### config.mk
export PLATFORM = asap7
export DESIGN_NAME = alu_rr_scheduler
export DESIGN_NICKNAME = d
export VERILOG_FILES = /design/src/rtl/alu_rr_scheduler.sv
export SDC_FILE = /design/constraint.sdc
export NUM_CORES = 1
export LEC_CHECK = 0
export ABC_CLOCK_PERIOD_IN_PS = 309
export BUFFER_PORTS_ARGS = -buffer_cell BUFx2_ASAP7_75t_R
export CAP_MARGIN = 15
export CORE_UTILIZATION = 49
export CORNER = TC
export CTS_CLUSTER_DIAMETER = 15
export DETAILED_ROUTE_END_ITERATION = 6
export GPL_TIMING_DRIVEN = 1
export PLACE_DENSITY = 0.81
export SLEW_MARGIN = 30
export SYNTH_ARGS = -nofsm -noshare
export SYNTH_HDL_FRONTEND = slang
export SYNTH_SLANG_ARGS = --single-unit
### constraint.sdc
# times in ps, capacitances in fF
create_clock -name clk -period 309 [get_ports clk]
set_clock_uncertainty 15 [all_clocks]
set_input_delay 30.9 -clock clk [delete_from_list [all_inputs] [get_ports clk]]
set_output_delay 30.9 -clock clk [all_outputs]
set_load 3 [all_outputs]
### src/rtl/alu_rr_scheduler.sv
// Round-robin scheduler that shares one external add/sub ALU among NUM_REQ requesters.
// One operation in flight: IDLE (grant) -> EXEC (capture ALU result) -> RESP (hold until taken).
module alu_rr_scheduler #(
    parameter int NUM_REQ = 4,
    parameter int DATA_W  = 4,
    parameter int ID_W    = $clog2(NUM_REQ)
) (
    input  logic                        clk,
    input  logic                        rst_n,
    input  logic [NUM_REQ-1:0]          req_valid,
    output logic [NUM_REQ-1:0]          req_ready,
    input  logic [NUM_REQ*DATA_W-1:0]   req_a,
    input  logic [NUM_REQ*DATA_W-1:0]   req_b,
    input  logic [NUM_REQ-1:0]          req_mode,
    output logic [DATA_W-1:0]           alu_a,
    output logic [DATA_W-1:0]           alu_b,
    output logic                        alu_mode,
    input  logic [DATA_W:0]             alu_result,
    output logic                        rsp_valid,
    input  logic                        rsp_ready,
    output logic [ID_W-1:0]             rsp_id,
    output logic [DATA_W:0]             rsp_result,
    output logic                        busy
);

    typedef enum logic [1:0] {
        S_IDLE = 2'd0,
        S_EXEC = 2'd1,
        S_RESP = 2'd2
    } state_t;

    state_t              r_state;
    state_t              w_state_nxt;
    logic [ID_W-1:0]     r_rr_ptr;
    logic [ID_W-1:0]     w_grant_id;
    logic                w_grant_found;
    logic [ID_W-1:0]     w_ptr_nxt;
    logic [DATA_W-1:0]   r_alu_a;
    logic [DATA_W-1:0]   r_alu_b;
    logic                r_alu_mode;
    logic                r_rsp_valid;
    logic [ID_W-1:0]     r_rsp_id;
    logic [DATA_W:0]     r_rsp_result;
    logic                w_accept;
    logic                w_rsp_done;

    function automatic logic [ID_W-1:0] wrap_idx(input logic [ID_W-1:0] base,
                                                 input int unsigned      off);
        int unsigned s;
        s = int'(base) + off;
        if (s >= NUM_REQ) begin
            s = s - NUM_REQ;
        end
        return ID_W'(s);
    endfunction

    // Priority search starting at r_rr_ptr and wrapping past NUM_REQ-1.
    always_comb begin
        logic [ID_W-1:0] w_idx;
        w_grant_found = 1'b0;
        w_grant_id    = '0;
        w_idx         = '0;
        for (int unsigned i = 0; i < NUM_REQ; i++) begin
            w_idx = wrap_idx(r_rr_ptr, i);
            if (!w_grant_found && req_valid[w_idx]) begin
                w_grant_found = 1'b1;
                w_grant_id    = w_idx;
            end
        end
    end

    always_comb begin
        if (w_grant_id == ID_W'(NUM_REQ - 1)) begin
            w_ptr_nxt = '0;
        end else begin
            w_ptr_nxt = w_grant_id + 1'b1;
        end
    end

    assign w_accept   = (r_state == S_IDLE) && w_grant_found;
    assign w_rsp_done = (r_state == S_RESP) && r_rsp_valid && rsp_ready;

    // Ready is masked by rst_n so nothing looks accepted while reset is held.
    always_comb begin
        req_ready = '0;
        if (rst_n && w_accept) begin
            req_ready[w_grant_id] = 1'b1;
        end
    end

    always_comb begin
        w_state_nxt = r_state;
        case (r_state)
            S_IDLE: begin
                if (w_grant_found) begin
                    w_state_nxt = S_EXEC;
                end
            end
            S_EXEC: begin
                w_state_nxt = S_RESP;
            end
            S_RESP: begin
                if (rsp_ready) begin
                    w_state_nxt = S_IDLE;
                end
            end
            default: begin
                w_state_nxt = S_IDLE;
            end
        endcase
    end

    always_ff @(posedge clk or negedge rst_n) begin
        if (!rst_n) begin
            r_state <= S_IDLE;
        end else begin
            r_state <= w_state_nxt;
        end
    end

    always_ff @(posedge clk or negedge rst_n) begin
        if (!rst_n) begin
            r_rr_ptr     <= '0;
            r_alu_a      <= '0;
            r_alu_b      <= '0;
            r_alu_mode   <= 1'b0;
            r_rsp_id     <= '0;
            r_rsp_result <= '0;
            r_rsp_valid  <= 1'b0;
        end else begin
            if (w_accept) begin
                r_alu_a    <= req_a[w_grant_id*DATA_W +: DATA_W];
                r_alu_b    <= req_b[w_grant_id*DATA_W +: DATA_W];
                r_alu_mode <= req_mode[w_grant_id];
                r_rsp_id   <= w_grant_id;
                r_rr_ptr   <= w_ptr_nxt;
            end
            if (r_state == S_EXEC) begin
                r_rsp_result <= alu_result;
                r_rsp_valid  <= 1'b1;
            end
            if (w_rsp_done) begin
                r_rsp_valid <= 1'b0;
            end
        end
    end

    assign alu_a      = r_alu_a;
    assign alu_b      = r_alu_b;
    assign alu_mode   = r_alu_mode;
    assign rsp_valid  = r_rsp_valid;
    assign rsp_id     = r_rsp_id;
    assign rsp_result = r_rsp_result;
    assign busy       = (r_state != S_IDLE);

endmodule

# After elaboration in Yosys (flattened, before gate mapping)
# Cells that the tools add are included.
# word_totals
ff_bits,21
elab_cells,79
# classes
n_addsub,8
n_lt_le_gt_ge,10
eq_ne,5
shifts,2
muxes,31
reduce_logical,15
# op_table
cell,count
variable part select 16 x 5 -> 4 bit,2
two-way mux 2 bit,11
less-than comparator 2 x 3 -> 1 bit (second input constant),5
two-way mux 1 bit,12
binary-select mux 1 bit (select 2 bit),5
>= comparator 3 bit (second input constant),3
logical AND 1 bit,8
subtractor 2 x 1 -> 2 bit (second input constant),4
adder 2 x 2 -> 3 bit (second input constant),2
one-hot mux 2 bit (3 select lines),1
equality test 2 bit (second input constant),2
two-way mux 4 bit,1
inequality test 2 bit (second input constant),2
nonzero test 2 bit,2
adder 2 x 1 -> 3 bit (second input constant),1
>= comparator 2 x 3 -> 1 bit (second input constant),1
zero test 1 bit,3
adder 2 x 1 -> 2 bit (second input constant),1
demux 1 bit (select 2 bit),1
equality test 2 x 1 -> 1 bit (second input constant),1
>= comparator 2 x 1 -> 1 bit (second input constant),1
zero test 2 bit,1
AND reduction 2 bit,1

# Logic depth before layout (Yosys ltp)
# Gate-level depths: netlist (run 1).
# depth
word_depth,19
depth_mapped,7

# Least setup slack after synthesis (run 1)
# Ideal clock, no wire load.
# synth_timing
path_type,register -> register
from,register r_rr_ptr[1]
to,"register r_alu_b[0], in the netlist alu_b[0]"
setup_ps,8.6
arrival_ps,272.4
t_required_ps,285.4
setup_slack_ps,12.9
path_stages_with_launch,7
period_less_slack_ps,296.1
cell_sequence,DFFASRHQNx1 -> INVx1 -> AOI221x1 -> BUFx3 -> OA211x2 -> AO21x1 -> AO221x1
# synth_between
elab_chain_len,15
elab_cells_between_ends,39
classes_between,add/sub (7); order compare (4); shift (1); mux (20); reduce/logical (7)
# synth_lines
element,line_no,text
from (decl),34,logic [ID_W-1:0] r_rr_ptr;
from (signal assigned),136,r_rr_ptr <= w_ptr_nxt;
branches (longest 15 deep; another with adder 2 x 1 -> 3 bit),n/a,
to (signal assigned),133,r_alu_b <= req_b[w_grant_id*DATA_W +: DATA_W];
to (decl),39,logic [DATA_W-1:0] r_alu_b;
# Several ways; the timed one is not identified. The select of a mux whose other input is x is not followed.
# A chain may end at the register's enable or synchronous reset.

# Worst setup path in the final report (run 1)
# layout_timing
from,register r_rr_ptr[1]
to,output req_ready[3]
# layout_between
elab_chain_len,19
elab_cells_between_ends,45
classes_between,add/sub (7); order compare (6); mux (23); reduce/logical (9)
# layout_lines
element,line_no,text
branches (longest 18 deep; another with adder 2 x 1 -> 3 bit),n/a,
two-way mux 4 bit (*),86,if (rst_n && w_accept) begin
to (decl),11,"output logic [NUM_REQ-1:0] req_ready,"
# Every way passes the cells marked *. The select of a mux whose other input is x is not followed.

==> results of run 1 <==
-- kinds of logic (layout without fill, tap and decap cells) --
| logic type | Yosys count | after routing | synth area share |
|---|---|---|---|
| XOR/XNOR | 1 | 1 | 0.00761 |
| AND/OR/NAND/NOR | 25 | 25 | 0.115 |
| buffers and inverters | 35 | 122 | 0.0990 |
| other | 1 | 21 | 0.00208 |
| flip-flops | 21 | 21 | 0.378 |
| AO/OA/AOI/OAI | 73 | 73 | 0.399 |
-- tightest hold or removal path, stage by stage --
cell	delay, ps
BUFx2	14
BUFx2	17
INVx1	7
AO21x1	20
-- power by group --
| part | switching, uW | internal, uW | leakage [uW] |
|---|---|---|---|
| sequential | 16.9 | 136 | 0.00362 |
| combinational | 201 | 187 | 0.0172 |
| clock | 26.8 | 11.7 | 0.000307 |
| total | 245 | 334 | 0.0211 |
-- flip-flops by register name, indices dropped and copies added, names as in the netlist --
name,flops
rsp_valid,1
alu_mode,1
r_state,2
alu_a,4
rsp_id,2
r_rr_ptr,2
rsp_result,5
alu_b,4
-- layer usage --
metal,share of wire,global-route usage,wire (um),vias up
M7,0,0,0,-
M5,0.065,0.0378,34,0
M6,0,0,0,0
M1,-,-,-,767
M2,0.32,0.203,169,993
M3,0.46,0.160,241,193
M4,0.15,0.0241,80,41
-- cells in the final DEF (no fill, tap or decap), drive strengths merged, types with 2 or more instances in the layout --
cell type   n
BUF        96
OA211      31
INV        26
AO21       21
DFFASRHQN  21
TIEHI      21
AO221      10
AND3        7
AND2        6
NOR2        4
NAND2       3
OA21        3
AOI21       2
AND4        2
AOI221      2
-- repair_timing --
item | CTS | global route
endpoints found under the hold margin | 28 | 0
hold buffers | 9 | 0
gates resized for setup | 4 | 1
setup buffers | 7 | 1
setup endpoints to repair | 4 | 4
pin swaps | 2 | 1
-- cell type report --
class	instances	area (um2)
timing repair buffer	93	7.12
clock inverter	1	0.0875
tap	46	1.34
inverter	25	1.14
fill	222	10.5
tie	21	0.919
sequential	21	7.96
clock buffer	3	0.219
multi-input combinational	99	11.0
-- worst max path at each step --
stage,cells after the start,slack [ps],to,from
after floorplan,6,13,alu_b[0],r_rr_ptr[1]
after global placement,5,19,alu_a[2],r_rr_ptr[1]
after detailed placement,5,16,alu_b[0],r_rr_ptr[1]
after CTS,7,-20,req_ready[3],r_rr_ptr[1]
after global routing,7,-28,req_ready[3],r_rr_ptr[1]
final,7,-18,req_ready[3],r_rr_ptr[1]
-- per-stage QoR --
stage          cell area (um2)  power [uW]  hold WS, ps  utilization
2_1_floorplan             21.9         447        -5.26            -
3_3_place_gp              28.0         516         32.8        0.695
3_5_place_dp              28.0         519         33.1        0.695
4_1_cts                   29.7         577         1.54        0.737
5_1_grt                   29.8         599         1.52        0.740
6_report                  29.8         580         2.35        0.740
==> results.md, run 1 <==
| Step | Quantity | Value |
|:---|:---|:---|
| outcome | Outcome | finished with violations |
| outcome | Failing checks | negative setup slack |
| place | Placer congestion estimate | 0.492 |
| timing | RSZ-0062 raised after global routing | yes |
| floorplan | Die ar. | 73.2 um2 |
| setup path | Crit path arrival time | 281 ps |
| timing | Worst Slack Setup Final | -17.5 ps |
| route | DRT Pass-1 Iters | 4 |
| floorplan | Initial core utilization | 0.524 |
| global route | Global-route wire length before repair | 832 um |
| synth | Count of synthesis-stage warnings from yosys | 1 |
| synth | Cell with the most instances after synthesis | OA211x2 |
| place | Instance count after placement with tap cells included | 288 |
| setup path | Worst flop-to-flop path startpoint | r_rr_ptr[1] |
| global route | Overall routing resource usage | 0.0868 |
| setup path | Maximum fanout encountered on the critical timing path | 6 |
| clock network | Clk Tree Root Cell | BUFx2 |
| setup path | R2R cell count | 8 |
| synth | Async set-or-reset flop fraction in the synthesized netlist | 1.00 |
| setup path | Kind of launch point of the worst setup path | flip-flop |
| timing | Number of hold violations in the final report | 0 |
| synth | Post-synthesis instance total | 156 |
| synth | Number of distinct library cell variants in the gate-level netlist after synthesis | 26 |
| setup path | Top delay family on crit path | compound AO/OA/AOI/OAI gates |
| route | Routed WL | 526 um |
| route | Post-route antenna net violation count | 0 |
| synth | Proportion of netlist area held by the largest area contributor | 0.378 |
| global route | Total overflow reported by the global router | 0 |
| power and ir drop | Leakage power summed over all cells | 0.0211 uW |
| synth | Netlist Area Pre-Place | 21.1 um2 |
| place | Detailed placement HPWL | 419 um |
| synth | Share of synthesized area occupied by flip-flops and latches | 0.378 |
| clock network | Clock slew at reported path FFs | 40 ps |
| finish | Nets@finish | 312 |
| floorplan | Core area | 40.2 um2 |
| finish | Share of post-route cells with drive strength above 1 | 0.540 |
| clock network | Total clock buffers created by CTS | 3 |
| global route | Vias in the first global route | 1,770 |
| timing | TNS Setup | -39.8 ps |
| timing | Minimum period implied by the final worst setup slack | 327 ps |
| route | Detailed-route DRC error count | 0 |
| synth | Top cells by count, synth | OA211x2, INVx1, AO21x1, DFFASRHQNx1, AO221x1 |
| floorplan | Num ports | 70 |
| route | Routed WL per cell | 1.70 um |
| run | Max-cap viol count | 0 |
| synth | Yosys top cell by area | DFFASRHQNx1 |
| finish | Growth of design area from synthesis to finish | 41.3% |
| clock network | H-tree Lvls | 1 |
| setup path | Flop-to-flop setup slack | 11 ps |
| power and ir drop | Maximum vdd drop | 0.00582 V |
| timing | Highest Clock Rate | 3060 MHz |
| setup path | Critical path start-end classification | reg2out |
| synth | Synthesized flop and latch total | 21 |
| worst hold path | Hold path startpoint | rsp_ready |
| power and ir drop | Power density over the cells | 19,500 mW/mm2 |
| setup path | Crit Reg-Reg Endpoint | alu_b[3] |
| timing | Tightest Pin Transition | 92.1 ps |
| synth | Top FF cell, synth | DFFASRHQNx1 |
| setup path | Max stage delay on crit path | 67 ps |
| worst hold path | Worst Hold End | r_state[1] |
| floorplan | Die extent in y | 8.56 um |
| route | Routed vias | 1,994 |
| place | Worst slack at placement | 15.8 ps |
| worst hold path | Hold WC Path Type | in2reg |
| setup path | Critical Path Sink Type | output pin |
| finish | Diode count | 0 |
| setup path | Worst-path cell with the longest stage delay | DFFASRHQNx1 |
| setup path | Cell-by-cell trace of the critical path | BUFx3 -> OAI21x1 -> AO221x2 -> OA21x2 -> NOR2x1 -> AND3x1 -> BUFx3 |
| setup path | Cell with the most instances on the worst path | BUFx3 |
| setup path | Required time of the worst setup path | 263 ps |
| setup path | Worst path buffer plus inverter count | 2 |
| route | DRC marker count from the first detailed-route iteration | 93 |
| clock network | TritonCTS sink count | 21 |
| route | Via-to-Cell Ratio | 6.45 |
| place | Number of input and output port buffers inserted | 69 |
| synth | Biggest area contributors in the synthesized netlist | DFFASRHQNx1, OA211x2, AO21x1 |
| timing | # setup viols final | 4 |
| floorplan | Die X-Extent | 8.56 um |
| synth | Mean instance size in the synthesized netlist | 0.135 um2 |
| clock network | Skew-Pair Late Insertion Delay | 49 ps |
| timing | Slew Viols, Final | 0 |
| timing | Share of the clock period used by the worst path | 1.06 |
| timing | Headroom to the max-slew limit | 0.712 |
| clock network | Longest Clk Path Bufs | 2 |
| global route | Largest net degree at the start of global routing | 22 |
| finish | Cell Count, Final, Fillers Out | 309 |
| clock network | Clock tree from TritonCTS | done |
| worst hold path | Hold Path Cell Cnt | 4 |
| floorplan | Core Rows | 23 |
Power figures use the tool's default switching activity.
==> run 2: changes to the inputs <==
--- a/config.mk
+++ b/config.mk
@@ -8,12 +8,16 @@
 export ABC_CLOCK_PERIOD_IN_PS = 309
 export BUFFER_PORTS_ARGS = -buffer_cell BUFx2_ASAP7_75t_R
 export CAP_MARGIN = 15
-export CORE_UTILIZATION = 49
+export CELL_PAD_IN_SITES_DETAIL_PLACEMENT = 1
+export CELL_PAD_IN_SITES_GLOBAL_PLACEMENT = 1
+export CORE_UTILIZATION = 37
 export CORNER = TC
+export CTS_BUF_LIST = BUFx16f_ASAP7_75t_R
 export CTS_CLUSTER_DIAMETER = 15
 export DETAILED_ROUTE_END_ITERATION = 6
 export GPL_TIMING_DRIVEN = 1
-export PLACE_DENSITY = 0.81
+export PLACE_DENSITY_LB_ADDON = 0.1
+export SKIP_CTS_REPAIR_TIMING = 1
 export SLEW_MARGIN = 30
 export SYNTH_ARGS = -nofsm -noshare
 export SYNTH_HDL_FRONTEND = slang
==> results.md, run 2 (synthesis gave the netlist of run 1 again) <==
| Step | Quantity | Value |
|:---|:---|:---|
| power and ir drop | Sw Share | 0.389 |
| finish | Commonest non-fill, non-tap cells in the layout | BUFx2, OA211x2, INVx1, BUFx3 |
| route | Routed vias | 2,015 |
| timing | Highest Clock Rate | 3280 MHz |
| setup path | Critical Path Stages | 7 |
| global route | Overall routing resource usage | 0.0760 |
| timing | Tightest Pin Transition | 72.6 ps |
| power and ir drop | Total net switching power | 255 uW |
| clock network | Clk Tree Root Cell | BUFx16f |
| setup path | Top delay family on crit path | buffers and inverters |
| power and ir drop | Power density over the cells | 21,300 mW/mm2 |
| finish | Post-route standard cell area excluding fillers | 30.8 um2 |
| place | Placer congestion estimate | 0.515 |
| run | Max-cap viol count | 0 |
| finish | Growth of design area from synthesis to finish | 46.4% |
| finish | Cell Count, Final, Fillers Out | 317 |
| floorplan | Num ports | 70 |
| clock network | Longest Clk Path Bufs | 2 |
| place | Area post-placement | 28.2 um2 |
| clock network | Clock slew at reported path FFs | 10 ps |
| global route | Global-route wire length before repair | 866 um |
| floorplan | Die ar. | 91.1 um2 |
| setup path | Cell with the most instances on the worst path | BUFx3 |
| timing | Headroom to the max-slew limit | 0.773 |
| outcome | Outcome | finished, final reports clean |
| setup path | CP endpoint | req_ready[3] |
| floorplan | Initial core utilization | 0.385 |
| route | Routed WL per cell | 1.86 um |
| finish | Share of post-route cells with drive strength above 1 | 0.544 |
| setup path | Critical Path Sink Type | output pin |
| setup path | Required time of the worst setup path | 263 ps |
| timing | Slew Viols, Final | 0 |
| route | DRC marker count from the first detailed-route iteration | 39 |
| clock network | Total clock buffers created by CTS | 3 |
| worst hold path | Hold WC Path Type | in2reg |
| setup path | Critical path start-end classification | reg2out |
| global route | Total overflow reported by the global router | 0 |
| setup path | R2R cell count | 7 |
| setup path | Critical path startpoint | r_rr_ptr[1] |
| power and ir drop | Maximum vdd drop | 0.00400 V |
| clock network | Skew-Pair Late Insertion Delay | 36 ps |
| finish | Largest register FFs | 5 |
| route | Post-route antenna net violation count | 0 |
| finish | Filler cell count | 431 |
| setup path | Worst flop-to-flop path startpoint | r_rr_ptr[1] |
| floorplan | Core area | 54.7 um2 |
| clock network | Clock tree from TritonCTS | done |
| timing | Minimum period implied by the final worst setup slack | 305 ps |
| setup path | Flop-to-flop setup slack | 17 ps |
| setup path | Worst-path cell with the longest stage delay | DFFASRHQNx1 |
| setup path | Crit Reg-Reg Endpoint | alu_a[3] |
| setup path | Max stage delay on crit path | 78 ps |
| place | Worst slack at placement | 11.1 ps |
| timing | Share of the clock period used by the worst path | 0.986 |
| power and ir drop | Portion of total power attributed to the clock network | 0.150 |
| timing | # setup viols final | 0 |
| power and ir drop | Power share of the combinational group | 0.607 |
| floorplan | Core Rows | 27 |
| global route | Vias in the first global route | 1,871 |
| setup path | Crit path arrival time | 259 ps |
| finish | Most common library cell in the layout ignoring fill and taps | BUFx2 |
| route | Routed WL | 589 um |
| global route | Largest net degree at the start of global routing | 19 |
| clock network | TritonCTS sink count | 21 |
| setup path | Worst path buffer plus inverter count | 4 |
| route | Detailed-route DRC error count | 0 |
| route | DRT Pass-1 Iters | 2 |
| floorplan | Die X-Extent | 9.55 um |
| clock network | H-tree Lvls | 1 |
| finish | Nets@finish | 312 |
| place | Number of input and output port buffers inserted | 69 |
| place | Instance count after placement with tap cells included | 296 |
| floorplan | Die extent in y | 9.55 um |
| place | Detailed placement HPWL | 451 um |
| power and ir drop | Reg power frac | 0.243 |
| setup path | Maximum fanout encountered on the critical timing path | 10 |
| setup path | Kind of launch point of the worst setup path | flip-flop |
| power and ir drop | Design internal power | 401 uW |
| finish | Diode count | 0 |
| timing | Number of hold violations in the final report | 0 |
| route | Via-to-Cell Ratio | 6.36 |
| setup path | Cell-by-cell trace of the critical path | INVx2 -> BUFx3 -> OAI22x1 -> BUFx6f -> NOR2x1 -> AND3x1 -> BUFx3 |
| timing | Worst Slack Setup Final | 4.29 ps |
| worst hold path | Hold path startpoint | rsp_ready |
| power and ir drop | Leakage power summed over all cells | 0.0226 uW |
## run 2: cell count changes in the layout (fill, tap and decap cells not counted)
cell / change
INVx4: -1
BUFx16f: +3
NAND2x2: +1
BUFx3: +4
NAND2x1: -1
INVx2: +1
BUFx2: -7
## run 2: layout make-up
type / instances / area (um2) / share of cell area
Multi-Input combinational cell: 99 / 11.1 / 0.358
Sequential cell: 21 / 7.96 / 0.258
Timing Repair Buffer: 93 / 7.17 / 0.233
Tap cell: 54 / 1.57 / 0.0511
Inverter: 25 / 1.15 / 0.0374
Clock buffer: 3 / 0.962 / 0.0312
Tie cell: 21 / 0.919 / 0.0298
Clock inverter: 1 / 0.0437 / 0.00142
## run 2: how the worst min path moves through the flow
stage,end,slack (ps),cells after the start
2_1_floorplan,alu_a[0],-5,0
3_3_place_gp,rsp_valid,19,1
3_5_place_dp,rsp_valid,19,1
4_1_cts,rsp_valid,-19,1
5_1_grt,rsp_valid,10,3
6_report,rsp_valid,10,3
## run 2: per-stage QoR
step,utilization,power [uW],TNS [ps],hold slack (ps)
2_1_floorplan,-,447,0,-5.26
4_1_cts,0.534,618,-66.4,-18.6
3_3_place_gp,0.516,518,0,19.0
6_report,0.564,656,0,9.65
3_5_place_dp,0.516,519,0,18.9
5_1_grt,0.564,680,-3.57,9.82
## run 2: tightest hold or removal path, stage by stage
cell and delay (ps):
BUFx2 13, BUFx2 18, AOI22x1 11
## run 2: metal layers
metal | share of wire | wire, um | GRT usage | vias to the layer above
M6 | 0 | 0 | 0 | 0
M3 | 0.47 | 278 | 0.142 | 127
M4 | 0.12 | 70 | 0.0335 | 31
M7 | 0 | 0 | 0 | -
M5 | 0.049 | 29 | 0.0331 | 0
M2 | 0.36 | 211 | 0.165 | 1090
M1 | - | - | - | 767
## run 2: power groups by stage
stage / clock network, uW / registers [uW] / logic (uW)
after floorplan: 0 / 155 / 292
after global placement: 0 / 162 / 356
after detailed placement: 0 / 163 / 356
after CTS: 99.2 / 161 / 358
after global routing: 101 / 162 / 417
final: 98.3 / 159 / 398
==> run 3: changes to the inputs <==
==> constraint.sdc (replaced) <==
# times in ps, capacitances in fF
create_clock -name clk -period 309 [get_ports clk]
set_clock_uncertainty 15 [all_clocks]
set_input_delay 77.25 -clock clk [delete_from_list [all_inputs] [get_ports clk]]
set_output_delay 77.25 -clock clk [all_outputs]
set_load 3 [all_outputs]
==> results.md, run 3 (synthesis gave the netlist of run 1 again) <==
| Step | Quantity | Value |
|:---|:---|:---|
| clock network | Clock slew at reported path FFs | 10 ps |
| global route | Total overflow reported by the global router | 0 |
| finish | Filler cell count | 446 |
| route | Routed vias | 1,968 |
| place | Area post-placement | 30.3 um2 |
| route | Routed WL | 594 um |
| floorplan | Die X-Extent | 9.55 um |
| finish | Post-route standard cell area excluding fillers | 31.9 um2 |
| place | Number of input and output port buffers inserted | 69 |
| setup path | Cell-by-cell trace of the critical path | OA211x2 -> OAI22x1 -> NOR2x1 -> AND3x4 -> BUFx2 |
| finish | Share of post-route cells with drive strength above 1 | 0.558 |
| route | DRT Pass-1 Iters | 4 |
| clock network | Clk Tree Root Cell | BUFx16f |
| run | Max-cap viol count | 0 |
| setup path | Required time of the worst setup path | 217 ps |
| finish | Largest register FFs | 5 |
| timing | Worst Slack Setup Final | -50.4 ps |
| outcome | Failing checks | negative setup slack |
| route | Detailed-route DRC error count | 0 |
| place | Instance count after placement with tap cells included | 312 |
| finish | Diode count | 0 |
| floorplan | Core area | 54.7 um2 |
| floorplan | Die ar. | 91.1 um2 |
| global route | Vias in the first global route | 1,975 |
| clock network | Longest Clk Path Bufs | 2 |
| route | Via-to-Cell Ratio | 6.17 |
| floorplan | Num ports | 70 |
| setup path | Crit path arrival time | 267 ps |
| place | Detailed placement HPWL | 501 um |
| timing | Slew Viols, Final | 0 |
| setup path | R2R cell count | 7 |
| floorplan | Core Rows | 27 |
| place | Worst slack at placement | -42.9 ps |
| timing | Minimum period implied by the final worst setup slack | 359 ps |
| clock network | TritonCTS sink count | 21 |
| timing | Number of hold violations in the final report | 0 |
| power and ir drop | Maximum vdd drop | 0.00416 V |
| place | Placer congestion estimate | 0.534 |
| finish | Most common library cell in the layout ignoring fill and taps | BUFx2 |
| floorplan | Initial core utilization | 0.385 |
| route | DRC marker count from the first detailed-route iteration | 42 |
| floorplan | Die extent in y | 9.55 um |
| setup path | Worst path buffer plus inverter count | 1 |
| setup path | Worst-path cell with the longest stage delay | DFFASRHQNx1 |
| worst hold path | Hold WC Path Type | in2reg |
| route | Routed WL per cell | 1.86 um |
| clock network | Clock tree from TritonCTS | done |
| timing | Headroom to the max-slew limit | 0.788 |
| setup path | Max stage delay on crit path | 80 ps |
| setup path | Top delay family on crit path | flip-flops |
| power and ir drop | Leakage power summed over all cells | 0.0244 uW |
| setup path | Critical Path Sink Type | output pin |
| clock network | Skew-Pair Late Insertion Delay | 36 ps |
| setup path | Critical Path Stages | 5 |
| setup path | Kind of launch point of the worst setup path | flip-flop |
| timing | Share of the clock period used by the worst path | 1.16 |
| global route | Overall routing resource usage | 0.0810 |
| finish | Nets@finish | 314 |
| setup path | Critical path start-end classification | reg2out |
| timing | RSZ-0062 raised after global routing | yes |
| finish | Commonest non-fill, non-tap cells in the layout | BUFx2, OA211x2, INVx1 |
| global route | Largest net degree at the start of global routing | 22 |
| route | Post-route antenna net violation count | 0 |
| timing | Highest Clock Rate | 2780 MHz |
| timing | Tightest Pin Transition | 67.7 ps |
| setup path | Maximum fanout encountered on the critical timing path | 6 |
| worst hold path | Hold Path Cell Cnt | 2 |
| finish | Growth of design area from synthesis to finish | 51.2% |
| finish | Cell Count, Final, Fillers Out | 319 |
| outcome | Outcome | finished with violations |
| power and ir drop | Power density over the cells | 20,800 mW/mm2 |
| global route | Global-route wire length before repair | 919 um |
| power and ir drop | Total Power Consumption | 664 uW |
| clock network | H-tree Lvls | 1 |
| timing | # setup viols final | 4 |
| clock network | Total clock buffers created by CTS | 3 |
## run 3: path summary, 6_finish.rpt
check	slack, ps	end	startpoint
hold / removal	41	rsp_valid	rsp_ready
setup reg to reg	11	alu_b[1]	r_rr_ptr[1]
min in group asynchronous	57	r_state[0]	rst_n
hold reg to reg	44	rsp_valid	rsp_valid
setup / recovery	-50	req_ready[2]	r_rr_ptr[1]
max in group asynchronous	201	alu_a[2]	rst_n
## run 3: cell type report
cell class                      instances  area [um2]  area share
Inverter                               25        1.15      0.0362
Sequential cell                        21        7.96       0.250
Clock inverter                          1      0.0437     0.00137
Tap cell                               54        1.57      0.0494
Timing Repair Buffer                   95        7.81       0.245
Clock buffer                            3       0.962      0.0302
Tie cell                               21       0.919      0.0288
Multi-Input combinational cell         99        11.4       0.359
## run 3: worst register-to-register path, delay by kind of cell, from the launching register on
| family | cells | stage delay [ps] |
|---|---|---|
| flops | 1 | 80 |
| buf+inv | 3 | 76 |
| compound gates | 4 | 121 |
## run 3: layer usage
metal / routed length [um] / global-route usage
M2: 219 / 0.174
M7: 0 / 0
M5: 32 / 0.0374
M3: 287 / 0.162
M4: 54 / 0.0220
M6: 0 / 0
## run 3: power breakdown
part / switching, uW / internal (uW) / total (uW)
Clock: 28.3 / 67.8 / 96.1
Sequential: 21.2 / 138 / 159
Combinational: 206 / 202 / 408
Total: 256 / 408 / 664
## run 3: stage by stage
step            util  setup TNS [ps]  hold WS, ps
2_1_floorplan      -           -30.5         40.0
3_3_place_gp   0.554            -236         41.9
3_5_place_dp   0.554            -293         43.9
4_1_cts        0.572            -202         39.1
5_1_grt        0.582            -214         40.0
6_report       0.582            -185         40.5
